===== src/rtl/mem_arbiter.sv =====
// mem_arbiter: two-port (icache / dcache) arbiter in front of one memory bus.
// A single registered FSM (IDLE, GNT_I, GNT_D) picks a requester when IDLE,
// then forwards the granted port's address/data/control straight through to
// the memory side until m_ack or until the requester withdraws its strobe.
// There is always at least one IDLE cycle between two grants.
//
// Build option:
//   MEM_ARB_ROUND_ROBIN_EN - when defined, a simultaneous request goes to the
//                            port that did not win last time (first tie after
//                            reset goes to I). When undefined, ties always go
//                            to D. The last-grant register is kept either way.

module mem_arbiter (
    input  logic         clk,
    input  logic         rst_n,

    // icache miss port (read only)
    input  logic         i_stb,
    input  logic [11:0]  i_adr,
    output logic         i_ack,
    output logic [127:0] i_dat_s,

    // dcache port (read or writeback)
    input  logic         d_stb,
    input  logic         d_we,
    input  logic [11:0]  d_adr,
    input  logic [127:0] d_dat_m,
    input  logic [15:0]  d_sel,
    output logic         d_ack,
    output logic [127:0] d_dat_s,

    // memory side
    output logic         m_cyc,
    output logic         m_stb,
    output logic         m_we,
    output logic [11:0]  m_adr,
    output logic [127:0] m_dat_m,
    output logic [15:0]  m_sel,
    input  logic         m_ack,
    input  logic [127:0] m_dat_s
);

    typedef enum logic [1:0] {
        IDLE  = 2'd0,
        GNT_I = 2'd1,
        GNT_D = 2'd2
    } state_t;

    // Encoding of the last-grant register.
    localparam logic LAST_I = 1'b0;
    localparam logic LAST_D = 1'b1;

    state_t state;
    state_t state_nxt;
    logic   last_grant;
    logic   last_grant_nxt;
    logic   tie_to_d;

    // Tie-break policy: decides who wins when both strobes are high in IDLE.
`ifdef MEM_ARB_ROUND_ROBIN_EN
    assign tie_to_d = (last_grant == LAST_I);
`else
    assign tie_to_d = 1'b1;
`endif

    // State and last-grant registers; reset aborts any transfer in flight.
    // NOTE: sequential state uses non-blocking assignments so every flop
    // samples the pre-edge values, independent of block evaluation order.
    always_ff @(posedge clk or negedge rst_n) begin
        if (!rst_n) begin
            state      <= IDLE;
            last_grant <= LAST_D;
        end else begin
            state      <= state_nxt;
            last_grant <= last_grant_nxt;
        end
    end

    // Next-state logic: arbitrate in IDLE, leave a grant on m_ack or withdrawal.
    // NOTE: every signal written here gets a default first, so no path
    // leaves a value unassigned and no latch is inferred.
    always_comb begin
        state_nxt      = state;
        last_grant_nxt = last_grant;
        case (state)
            IDLE: begin
                // m_ack seen here is spurious and deliberately ignored.
                if (i_stb && d_stb) begin
                    if (tie_to_d) begin
                        state_nxt      = GNT_D;
                        last_grant_nxt = LAST_D;
                    end else begin
                        state_nxt      = GNT_I;
                        last_grant_nxt = LAST_I;
                    end
                end else if (i_stb) begin
                    state_nxt      = GNT_I;
                    last_grant_nxt = LAST_I;
                end else if (d_stb) begin
                    state_nxt      = GNT_D;
                    last_grant_nxt = LAST_D;
                end
            end
            GNT_I: begin
                if (!i_stb || m_ack) begin
                    state_nxt = IDLE;
                end
            end
            GNT_D: begin
                if (!d_stb || m_ack) begin
                    state_nxt = IDLE;
                end
            end
            default: begin
                state_nxt = IDLE;
            end
        endcase
    end

    // Memory-side mux and ack steering; a withdrawn strobe kills the cycle
    // (and any coincident m_ack) in the same clock.
    always_comb begin
        m_cyc   = 1'b0;
        m_stb   = 1'b0;
        m_we    = 1'b0;
        m_adr   = '0;
        m_dat_m = '0;
        m_sel   = '0;
        i_ack   = 1'b0;
        d_ack   = 1'b0;
        case (state)
            GNT_I: begin
                // Instruction fetches are always full-line reads.
                m_adr = i_adr;
                m_sel = 16'hFFFF;
                if (i_stb) begin
                    m_cyc = 1'b1;
                    m_stb = 1'b1;
                    i_ack = m_ack;
                end
            end
            GNT_D: begin
                m_we    = d_we;
                m_adr   = d_adr;
                m_dat_m = d_dat_m;
                m_sel   = d_sel;
                if (d_stb) begin
                    m_cyc = 1'b1;
                    m_stb = 1'b1;
                    d_ack = m_ack;
                end
            end
            default: begin
                // IDLE: memory bus quiet, no acks.
            end
        endcase
    end

    // Read data fans out to both ports; only the acked port consumes it.
    // Held at zero while reset is asserted so all outputs are quiet.
    assign i_dat_s = rst_n ? m_dat_s : '0;
    assign d_dat_s = rst_n ? m_dat_s : '0;

endmodule

===== config.mk =====
export PLATFORM = ihp-sg13g2
export DESIGN_NAME = mem_arbiter
export DESIGN_NICKNAME = d
export VERILOG_FILES = /design/src/rtl/mem_arbiter.sv
export SDC_FILE = /design/constraint.sdc
export NUM_CORES = 1
export LEC_CHECK = 0
export BUFFER_PORTS_ARGS = -buffer_cell sg13g2_buf_2
export CAP_MARGIN = 0
export CELL_PAD_IN_SITES_DETAIL_PLACEMENT = 0
export CELL_PAD_IN_SITES_GLOBAL_PLACEMENT = 1
export CORE_AREA = 20 20 226 229
export CTS_CLUSTER_DIAMETER = 120
export DETAILED_ROUTE_END_ITERATION = 8
export DIE_AREA = 0 0 246 249
export PLACE_DENSITY = 0.77
export SYNTH_ARGS = -nofsm -noshare
export SYNTH_HDL_FRONTEND = slang
export SYNTH_SLANG_ARGS = --single-unit

===== constraint.sdc =====
create_clock -name clk -period 1.85 [get_ports clk]
set_clock_uncertainty 0.2 [all_clocks]
set_input_delay 0.37 -clock clk [delete_from_list [all_inputs] [get_ports clk]]
set_output_delay 0.37 -clock clk [all_outputs]
set_load 0.01 [all_outputs]

Yosys cells after proc, flatten, opt, wreduce, memory -nomap -nowiden

Index checks and enable logic that the tools add are counted.

Register bits: 2
Word-level logic and storage cells: 31

Equality and inequality tests: 5
Mux-type cells: 18
Reductions and logical operators: 7

Operators by type and width:

| operator                                                              | number |
|---|---|
| 128-bit 2-to-1 mux                                                    | 2 |
| 16-bit one-hot mux with 2 select lines                                | 1 |
| 12-bit one-hot mux with 2 select lines                                | 1 |
| 2-bit 2-to-1 mux                                                      | 5 |
| 1-bit 2-to-1 mux                                                      | 7 |
| 2-bit one-hot mux with 3 select lines                                 | 1 |
| 2-bit inequality test, second input constant                          | 2 |
| 4-bit inequality test, second input constant                          | 1 |
| 3-bit AND reduction                                                   | 1 |
| 2-bit by 1-bit equality test with 1-bit output, second input constant | 1 |
| 2-bit equality test, second input constant                            | 1 |
| 1-bit logical NOT                                                     | 2 |
| 2-bit logical NOT                                                     | 1 |
| 1-bit logical OR                                                      | 2 |
| 1-bit one-hot mux with 2 select lines                                 | 1 |
| 1-bit logical AND                                                     | 1 |

Logic depth before layout (Yosys ltp)

Gate-level depths: netlist (run 1).

Depth in word-level cells: 4
Mapped depth: 5
Mapped depth without buffers: 2

Worst setup path after synthesis (run 1)

No wires, ideal clock.

Path type: input to output
From: input rst_n
To: output i_dat_s[106]
Arrival time: 0.874 ns
Data required time: 1.280 ns
Path slack: 0.406 ns
Cell stages on the path: 4
Cells stage by stage: buf_1 > buf_1 > and2_1 > buf_1

Cells in the longest elaborated chain, start to end: 1

RTL lines:

| item               | line | source |
|---|---|---|
| start, declared    | 15   | `input logic rst_n,` |
| 128-bit 2-to-1 mux | -    |  |
| end, declared      | 21   | `output logic [127:0] i_dat_s,` |

No other way between the ends.

Final worst setup path (run 1)

From: register state[1]
To: output m_dat_m[98]

Cells in the longest elaborated chain, start to end: 2

RTL lines:

| item                   | line | source |
|---|---|---|
| start, declared        | 53   | `state_t state;` |
| start signal, assigned | 74   | `state <= state_nxt;` |
| 2-bit equality test    | 131  | `case (state)` |
| 128-bit 2-to-1 mux     | 131  |  |
| end, declared          | 37   | `output logic [127:0] m_dat_m,` |

No other way between the ends.

==> results of run 1 <==
==> metal layers <==
layer,global-route usage,part of all wire,vias up
Metal1,-,-,2582
Metal2,0.188,0.51,2405
Metal3,0.133,0.47,102
Metal4,0.000288,0.020,6
Metal5,0.000337,0.0011,-
==> metrics by stage <==
stage                     power [mW]  std cells
after floorplan                0.591        490
after global placement          1.21       1101
after detailed placement        1.20       1103
after CTS                       1.35       1106
after global routing            1.43       1106
final                           1.34       1106
==> layout by cell type, fill, tap and decap left out, drive strengths merged <==
cell    count
buf       781
and2      259
a21o       16
nand3b     14
inv        12
o21ai      12
nor2b       4
nand2b      2
nand2       2
dfrbpq      2
and3        1
nor3        1
==> logic make-up after synthesis <==
kind of cell           after synthesis  synth area share
AND/OR/NAND/NOR                    283             0.570
buffers and inverters              177             0.341
AO/OA/AOI/OAI                       28            0.0677
flip-flops                           2            0.0213
==> tightest hold or removal path, delay by kind of cell (launching register included) <==
family / cells / cell delay (ns)
DFF: 1 / 0.21
and+or+nand+nor: 2 / 0.13
==> how the worst max path moves through the flow <==
stage,from,endpoint,slack [ns],depth (start not counted)
finish,state[1]$_DFFE_PN0P_,m_dat_m[98],0.1,6
floorplan,rst_n,i_dat_s[106],0.41,4
global placement,rst_n,i_dat_s[99],0.23,5
detailed placement,rst_n,d_dat_s[46],0.06,6
CTS,rst_n,d_dat_s[46],0.06,6
global route,state[1]$_DFFE_PN0P_,m_dat_m[112],0.02,6
==> final cells by class <==
type                            count  area share
Clock buffer                        3     0.00692
Inverter                           12     0.00639
Sequential cell                     2     0.00959
Timing Repair Buffer              778       0.690
Multi-Input combinational cell    311       0.287
==> power by group through the flow <==
stage               Combinational (mW)  Sequential (mW)  Clock, mW
floorplan                        0.527           0.0638          0
global placement                  1.14           0.0656          0
detailed placement                1.14           0.0658          0
CTS                               1.14           0.0655      0.145
global route                      1.21           0.0658      0.149
finish                            1.13           0.0655      0.145
==> what timing repair did <==
item,4_1_cts,5_1_grt
setup endpoints to repair,0,10
gates resized for setup,0,1
hold buffers,0,0
==> impl_results.rst, run 1 <==
.. list-table::
   :header-rows: 1

   * - Metric
     - Value
   * - Tap Cells
     - 0
   * - Top cells by area in the synthesized netlist
     - sg13g2_and2_1 51%, sg13g2_buf_1 23%, sg13g2_buf_8 8.2%, sg13g2_a21o_1 4.4%, sg13g2_nand3b_1 3.9%
   * - Count of buffers from port buffering
     - 718
   * - Clock latency reported for the late side of the worst-skew pair
     - 0.12 ns
   * - Wire length on Metal4
     - 781 um
   * - Critical path launch point type
     - flop
   * - Vias per cell
     - 4.61
   * - Library cell used as clock root buffer
     - sg13g2_buf_8
   * - Share of the synthesized area in the top cell type
     - 0.510
   * - Slowest stage delay, CP
     - 0.21 ns
   * - Length of the first detailed-routing pass in iterations
     - 4
   * - # diodes
     - 0
   * - Top-count cell post-synth
     - sg13g2_and2_1
   * - Startpoint of the lowest-slack hold path
     - state[1]$_DFFE_PN0P_
   * - Antenna violations before repair
     - 0
   * - Wire length on Metal2
     - 20,300 um
   * - Actual transition at the worst max-transition pin
     - 0.168 ns
   * - Die Y-Extent
     - 249 um
   * - Count of routing violations after the opening detailed-route iteration
     - 228
   * - WL Metal3
     - 18,700 um
   * - Sort of element at the end of the critical path
     - output port
   * - Minimum clock period after layout
     - 1.75 ns
   * - Crit path required time
     - 1.28 ns
   * - Pins over their slew limit
     - 0
   * - Via count
     - 5,095
   * - Post-detail-place hpwl
     - 37,800 um
   * - Switching share of power
     - 0.424
   * - Most instantiated cells after synthesis
     - 259 x sg13g2_and2_1, 145 x sg13g2_buf_1, 16 x sg13g2_a21o_1, 16 x sg13g2_buf_8, 14 x sg13g2_nand3b_1
   * - Detail Route Antenna Nets
     - 0
   * - Warnings from Yosys
     - 1
   * - Post-Synthesis Cells
     - 490
   * - Placeable core area
     - 0.0419 mm^2
   * - Die width
     - 246 um
   * - PD cells
     - 131 mW/mm^2
   * - Top cell type by total area after synthesis
     - sg13g2_and2_1
   * - Worst path buffer plus inverter count
     - 4
   * - Hold Path Cell Cnt
     - 2
   * - Number of fillers in the final layout
     - 3,025
   * - Fin util
     - 0.244
   * - Placer Congestion
     - 0.733
   * - Net Switching
     - 0.567 mW
   * - Netlist area before placement
     - 0.00461 mm^2
   * - Final instance area
     - 0.0102 mm^2
   * - Post-place setup slack
     - 0.0644 ns
   * - Cell with the largest stage delay on the worst path
     - sg13g2_dfrbpq_1
   * - Number of post-CTS setup repair buffers
     - 0
   * - Total Routing Usage GR
     - 0.0789
   * - Max_slew headroom
     - 0.933
   * - Number of design rule violations left after detail routing
     - 0
   * - Net count of the finished layout
     - 1,410
   * - FMAX
     - 570 MHz
   * - Initial standard-cell utilization of the core
     - 0.110
   * - Family with the most delay on the worst path
     - buffers and inverters
   * - Total I/O pin count
     - 719
   * - Internal power
     - 0.770 mW
   * - Layout cell share with drive strength beyond 1
     - 0.666
   * - FF-to-FF End
     - state[0]$_DFFE_PN0P_
   * - Largest registers
     - state (2)
   * - Reg clk slew, reported paths
     - 0.02 ns
   * - Synth Net Count
     - 792
   * - Number of distinct library cells after synthesis
     - 17
   * - Total area of sequential cells
     - 98.0 um^2
   * - Critical-path cell list
     - nor2b_2 -> buf_2 -> buf_1 -> buf_1 -> and2_1 -> buf_2
   * - TritonCTS clock tree
     - done
   * - # H-tree levels
     - 1
   * - Multi-input logic area
     - 0.00294 mm^2
   * - Instance area after placement
     - 0.0101 mm^2
   * - Post-synthesis sequential area ratio
     - 0.0213
   * - Cells on worst reg2reg path
     - 3
   * - Layout Area Growth over Synthesis
     - 122%
   * - Number of synthesized register bits
     - 2
   * - CP max FO
     - 8
   * - Setup slack of the critical path after layout
     - 0.0971 ns
   * - Average footprint of a synthesized cell
     - 9.41 um^2
   * - Number of global-route vias before repair
     - 5,134
   * - Final hold slack
     - 0.182 ns
   * - Register-to-register setup slack
     - 0.94 ns
   * - Clock network power share
     - 0.109
   * - Hold crit path type
     - reg -> reg
   * - Site Rows
     - 54
   * - Wire length of the first global-routing pass
     - 51,100 um
   * - Outcome
     - completed
   * - Critical path data arrival time
     - 1.18 ns
   * - Total grt overflow
     - 0
   * - Critical path type
     - reg -> out
   * - Final hold vios
     - 0
   * - Number of buffers inserted during clock tree synthesis
     - 3
   * - Max-fanout violation count
     - 0
   * - Flip-flop count of the largest register, all copies and words added
     - 2
   * - Sinks on the clock net
     - 2
   * - Peak VDD IR
     - 0.00168 V
   * - Number of buffers on the longest clock path
     - 2
   * - Average wire length per cell after detail routing
     - 36.0 um
   * - Die Footprint
     - 0.0613 mm^2
   * - RR Startpoint
     - state[0]$_DFFE_PN0P_
   * - Static leakage
     - 2070 nW
   * - Share of power burned in registers
     - 0.049
   * - Endpoint with the worst hold slack
     - state[1]$_DFFE_PN0P_
   * - Maximum number of pins on one net before global-route repair
     - 9
   * - Gate power share
     - 0.843
   * - Setup TNS Final
     - 0 ns
   * - Overall routed net length
     - 39,800 um
   * - Register ranked first by flip-flop count
     - state
   * - Maximum capacitance violations
     - 0
   * - Share of the cycle needed by the critical path after routing
     - 0.948
   * - Number of endpoints failing setup at the final stage
     - 0
   * - Top_reg_cell synth
     - sg13g2_dfrbpq_1
   * - RSZ-0062 raised after global routing
     - no
Power figures use the tool's default switching activity.
==> inputs of run 2 (changes only) <==
--- a/config.mk
+++ b/config.mk
@@ -9,11 +9,11 @@
 export CAP_MARGIN = 0
 export CELL_PAD_IN_SITES_DETAIL_PLACEMENT = 0
 export CELL_PAD_IN_SITES_GLOBAL_PLACEMENT = 1
-export CORE_AREA = 20 20 226 229
+export CORE_AREA = 24 24 224 227
 export CTS_CLUSTER_DIAMETER = 120
 export DETAILED_ROUTE_END_ITERATION = 8
-export DIE_AREA = 0 0 246 249
-export PLACE_DENSITY = 0.77
+export DIE_AREA = 0 0 248 251
+export PLACE_DENSITY = 0.81
 export SYNTH_ARGS = -nofsm -noshare
 export SYNTH_HDL_FRONTEND = slang
 export SYNTH_SLANG_ARGS = --single-unit
==> run 2 against run 1 <==
Against the previous run: global-route usage grew 0.28 points; die area grew 1.6%; combinational power is essentially flat; first-iteration DRC count up 11%; cell count is essentially flat; critical path type unchanged; sequential share of layout area hardly changed; register-to-register slack worse by 0.18 ns; largest power group unchanged; power rose by 0.86%; via count fell by 0.26%; worst setup slack improved by 0.011 ns; non-clock buffer count fell by 1; wire length up 6.6%.
==> impl_results.rst, run 2 (synthesis gave the netlist of run 1 again) <==
.. list-table::
   :header-rows: 1

   * - Metric
     - Value
   * - GRT Metal3 Usage
     - 0.142 (+0.00884)
   * - Peak VDD IR
     - 0.00142 V (-16%)
   * - Number of post-CTS setup repair buffers
     - 0 (unchanged)
   * - Number of buffers inserted during clock tree synthesis
     - 3 (unchanged)
   * - Commonest non-fill, non-tap cells in the layout
     - 724 x sg13g2_buf_2, 259 x sg13g2_and2_1, 51 x sg13g2_buf_1, 16 x sg13g2_a21o_1, 14 x sg13g2_nand3b_1
   * - Gate power share
     - 0.844 (about the same)
   * - Number of fillers in the final layout
     - 2,908 (-3.9%)
   * - Total Routing Usage GR
     - 0.0817 (+0.00280)
   * - Antenna violations before repair
     - 0 (unchanged)
   * - Cells on worst reg2reg path
     - 4 (+1)
   * - Metal2 Resource Use GR
     - 0.190 (+0.00180)
   * - Average wire length per cell after detail routing
     - 38.4 um (+6.7%)
   * - Metal4 layer usage reported by global route
     - 0.000352 (+0.0000645)
   * - # diodes
     - 0 (unchanged)
   * - Library cell used as clock root buffer
     - sg13g2_buf_8
   * - Post-cts resize count
     - 0 (unchanged)
   * - Critical path launch point type
     - flop
   * - Critical path data arrival time
     - 1.17 ns (about the same)
   * - Total grt overflow
     - 0 (unchanged)
   * - Highest-utilization routing layer at the global route stage
     - Metal2
   * - Most common library cell in the layout ignoring fill and taps
     - sg13g2_buf_2
   * - Outcome
     - completed
   * - Reg clk slew, reported paths
     - 0.02 ns (about the same)
   * - Hold buffers post-CTS
     - 0 (unchanged)
   * - Count of buffers from port buffering
     - 718 (unchanged)
   * - Placer Congestion
     - 0.730 (-0.44%)
   * - RSZ-0062 raised after global routing
     - no
   * - Die width
     - 248 um (+0.81%)
   * - Final instance area
     - 0.0102 mm^2 (-0.60%)
   * - Sort of element at the end of the critical path
     - output port
   * - Clock network power share
     - 0.108 (about the same)
   * - Largest registers
     - state (2)
   * - Site Rows
     - 53 (-1.9%)
   * - Instance area after placement
     - 0.0101 mm^2 (-0.59%)
   * - Number of global-route vias before repair
     - 5,321 (+3.6%)
   * - Wire length of the first global-routing pass
     - 53,600 um (+4.8%)
   * - Startpoint of the lowest-slack hold path
     - i_stb
   * - Tap Cells
     - 0 (unchanged)
   * - Layout cell share with drive strength beyond 1
     - 0.662 (-0.00483)
   * - Count of routing violations after the opening detailed-route iteration
     - 253 (+11%)
   * - Switching share of power
     - 0.431 (+0.00749)
   * - Die Footprint
     - 0.0622 mm^2 (+1.6%)
   * - Number of endpoints failing setup at the final stage
     - 0 (unchanged)
   * - Worst Setup SP
     - state[0]$_DFFE_PN0P_
   * - Initial standard-cell utilization of the core
     - 0.115 (+0.00530)
   * - Die Y-Extent
     - 251 um (+0.80%)
   * - Internal power
     - 0.767 mW (-0.44%)
   * - Number of buffers on the longest clock path
     - 2 (unchanged)
   * - Final hold vios
     - 0 (unchanged)
   * - Clock latency reported for the late side of the worst-skew pair
     - 0.12 ns (about the same)
   * - Critical path type
     - reg -> out
   * - Net count of the finished layout
     - 1,409 (-0.071%)
   * - Setup TNS Final
     - 0 ns (unchanged)
   * - Fin util
     - 0.254 (+0.0102)
   * - TritonCTS clock tree
     - done
   * - Via count
     - 5,082 (-0.26%)
   * - PD cells
     - 133 mW/mm^2 (+1.5%)
   * - Hold crit path type
     - in -> reg
   * - Post-detail-place hpwl
     - 40,100 um (+6.1%)
   * - Crit path required time
     - 1.28 ns (about the same)
   * - Maximum number of pins on one net before global-route repair
     - 9 (unchanged)
   * - Hold Path Cell Cnt
     - 3 (+1)
   * - Minimum clock period after layout
     - 1.74 ns (-0.0107 ns)
   * - Max-fanout violation count
     - 0 (unchanged)
   * - Placeable core area
     - 0.0400 mm^2 (-4.6%)
   * - Share of power burned in registers
     - 0.048 (about the same)
   * - CP max FO
     - 8 (unchanged)
   * - Share of the cycle needed by the critical path after routing
     - 0.942 (-0.00576)
   * - RR Startpoint
     - state[0]$_DFFE_PN0P_
   * - Pins over their slew limit
     - 0 (unchanged)
   * - # H-tree levels
     - 1 (unchanged)
   * - Total I/O pin count
     - 719 (unchanged)
   * - Maximum capacitance violations
     - 0 (unchanged)
   * - Flip-flop count of the largest register, all copies and words added
     - 2 (unchanged)
   * - Actual transition at the worst max-transition pin
     - 0.210 ns (+0.0419 ns)
   * - Net Switching
     - 0.582 mW (+2.6%)
   * - Number of design rule violations left after detail routing
     - 0 (unchanged)
   * - Static leakage
     - 1940 nW (-6.3%)
   * - Layout Area Growth over Synthesis
     - 120%
   * - Register ranked first by flip-flop count
     - state
   * - Vias per cell
     - 4.60 (-0.16%)
   * - Max_slew headroom
     - 0.916 (-0.0167)
   * - Sinks on the clock net
     - 2 (unchanged)
   * - Overall routed net length
     - 42,500 um (+6.6%)
   * - Detail Route Antenna Nets
     - 0 (unchanged)
   * - FMAX
     - 574 MHz (+0.61%)
   * - Length of the first detailed-routing pass in iterations
     - 4 (unchanged)
   * - Post-route total power
     - 1.35 mW (+0.86%)
==> run 2: cell types whose count changed in the layout (fill, tap and decap cells not counted) <==
cell          delta
sg13g2_buf_1     +5
sg13g2_buf_2     -3
sg13g2_buf_8     -3
==> run 2: cell type report <==
type	instances	area, um^2	share of cell area
Clock buffer	3	70.8	0.00697
Inverter	12	65.3	0.00643
Multi-Input combinational cell	311	2940	0.289
Sequential cell	2	98.0	0.00965
Timing Repair Buffer	777	6990	0.688
==> run 2: worst max-delay path, cell delays in order (launching register included) <==
cell	delay, ns
sg13g2_dfrbpq_1	0.23
sg13g2_nor2b_2	0.09
sg13g2_buf_8	0.10
sg13g2_buf_2	0.07
sg13g2_buf_1	0.16
sg13g2_buf_1	0.19
sg13g2_and2_1	0.12
sg13g2_buf_2	0.09
==> run 2: power by group through the flow <==
stage,Clock (mW),Sequential [mW],Combinational (mW)
floorplan,0,0.0638,0.527
global placement,0,0.0654,1.14
detailed placement,0,0.0653,1.14
CTS,0.147,0.0651,1.15
global route,0.150,0.0654,1.23
finish,0.146,0.0650,1.14
==> run 2: worst paths after layout <==
path                            slack (ns)                   end
worst max-delay path                  0.11            m_dat_m[7]
worst min-delay path                  0.24  state[0]$_DFFE_PN0P_
worst max register to register        0.76  state[0]$_DFFE_PN0P_
worst min register to register        0.30  state[1]$_DFFE_PN0P_
max in group asynchronous             0.73  state[0]$_DFFE_PN0P_
min in group asynchronous             0.70  state[1]$_DFFE_PN0P_
==> run 2: metal layers <==
layer | share of wire | wire length (um) | vias up
Metal4 | 0.019 | 818 | 0
Metal3 | 0.48 | 20400 | 107
Metal5 | 0 | 0 | -
Metal1 | - | - | 2584
Metal2 | 0.50 | 21300 | 2391
==> run 2: metrics by stage <==
step	hold slack, ns	setup WS (ns)	std cells
final	0.244	0.108	1105
after global routing	0.251	0.00521	1105
after CTS	0.241	0.0864	1105
after detailed placement	0.294	0.0963	1102
after global placement	0.279	0.111	1101
after floorplan	0.188	0.406	490
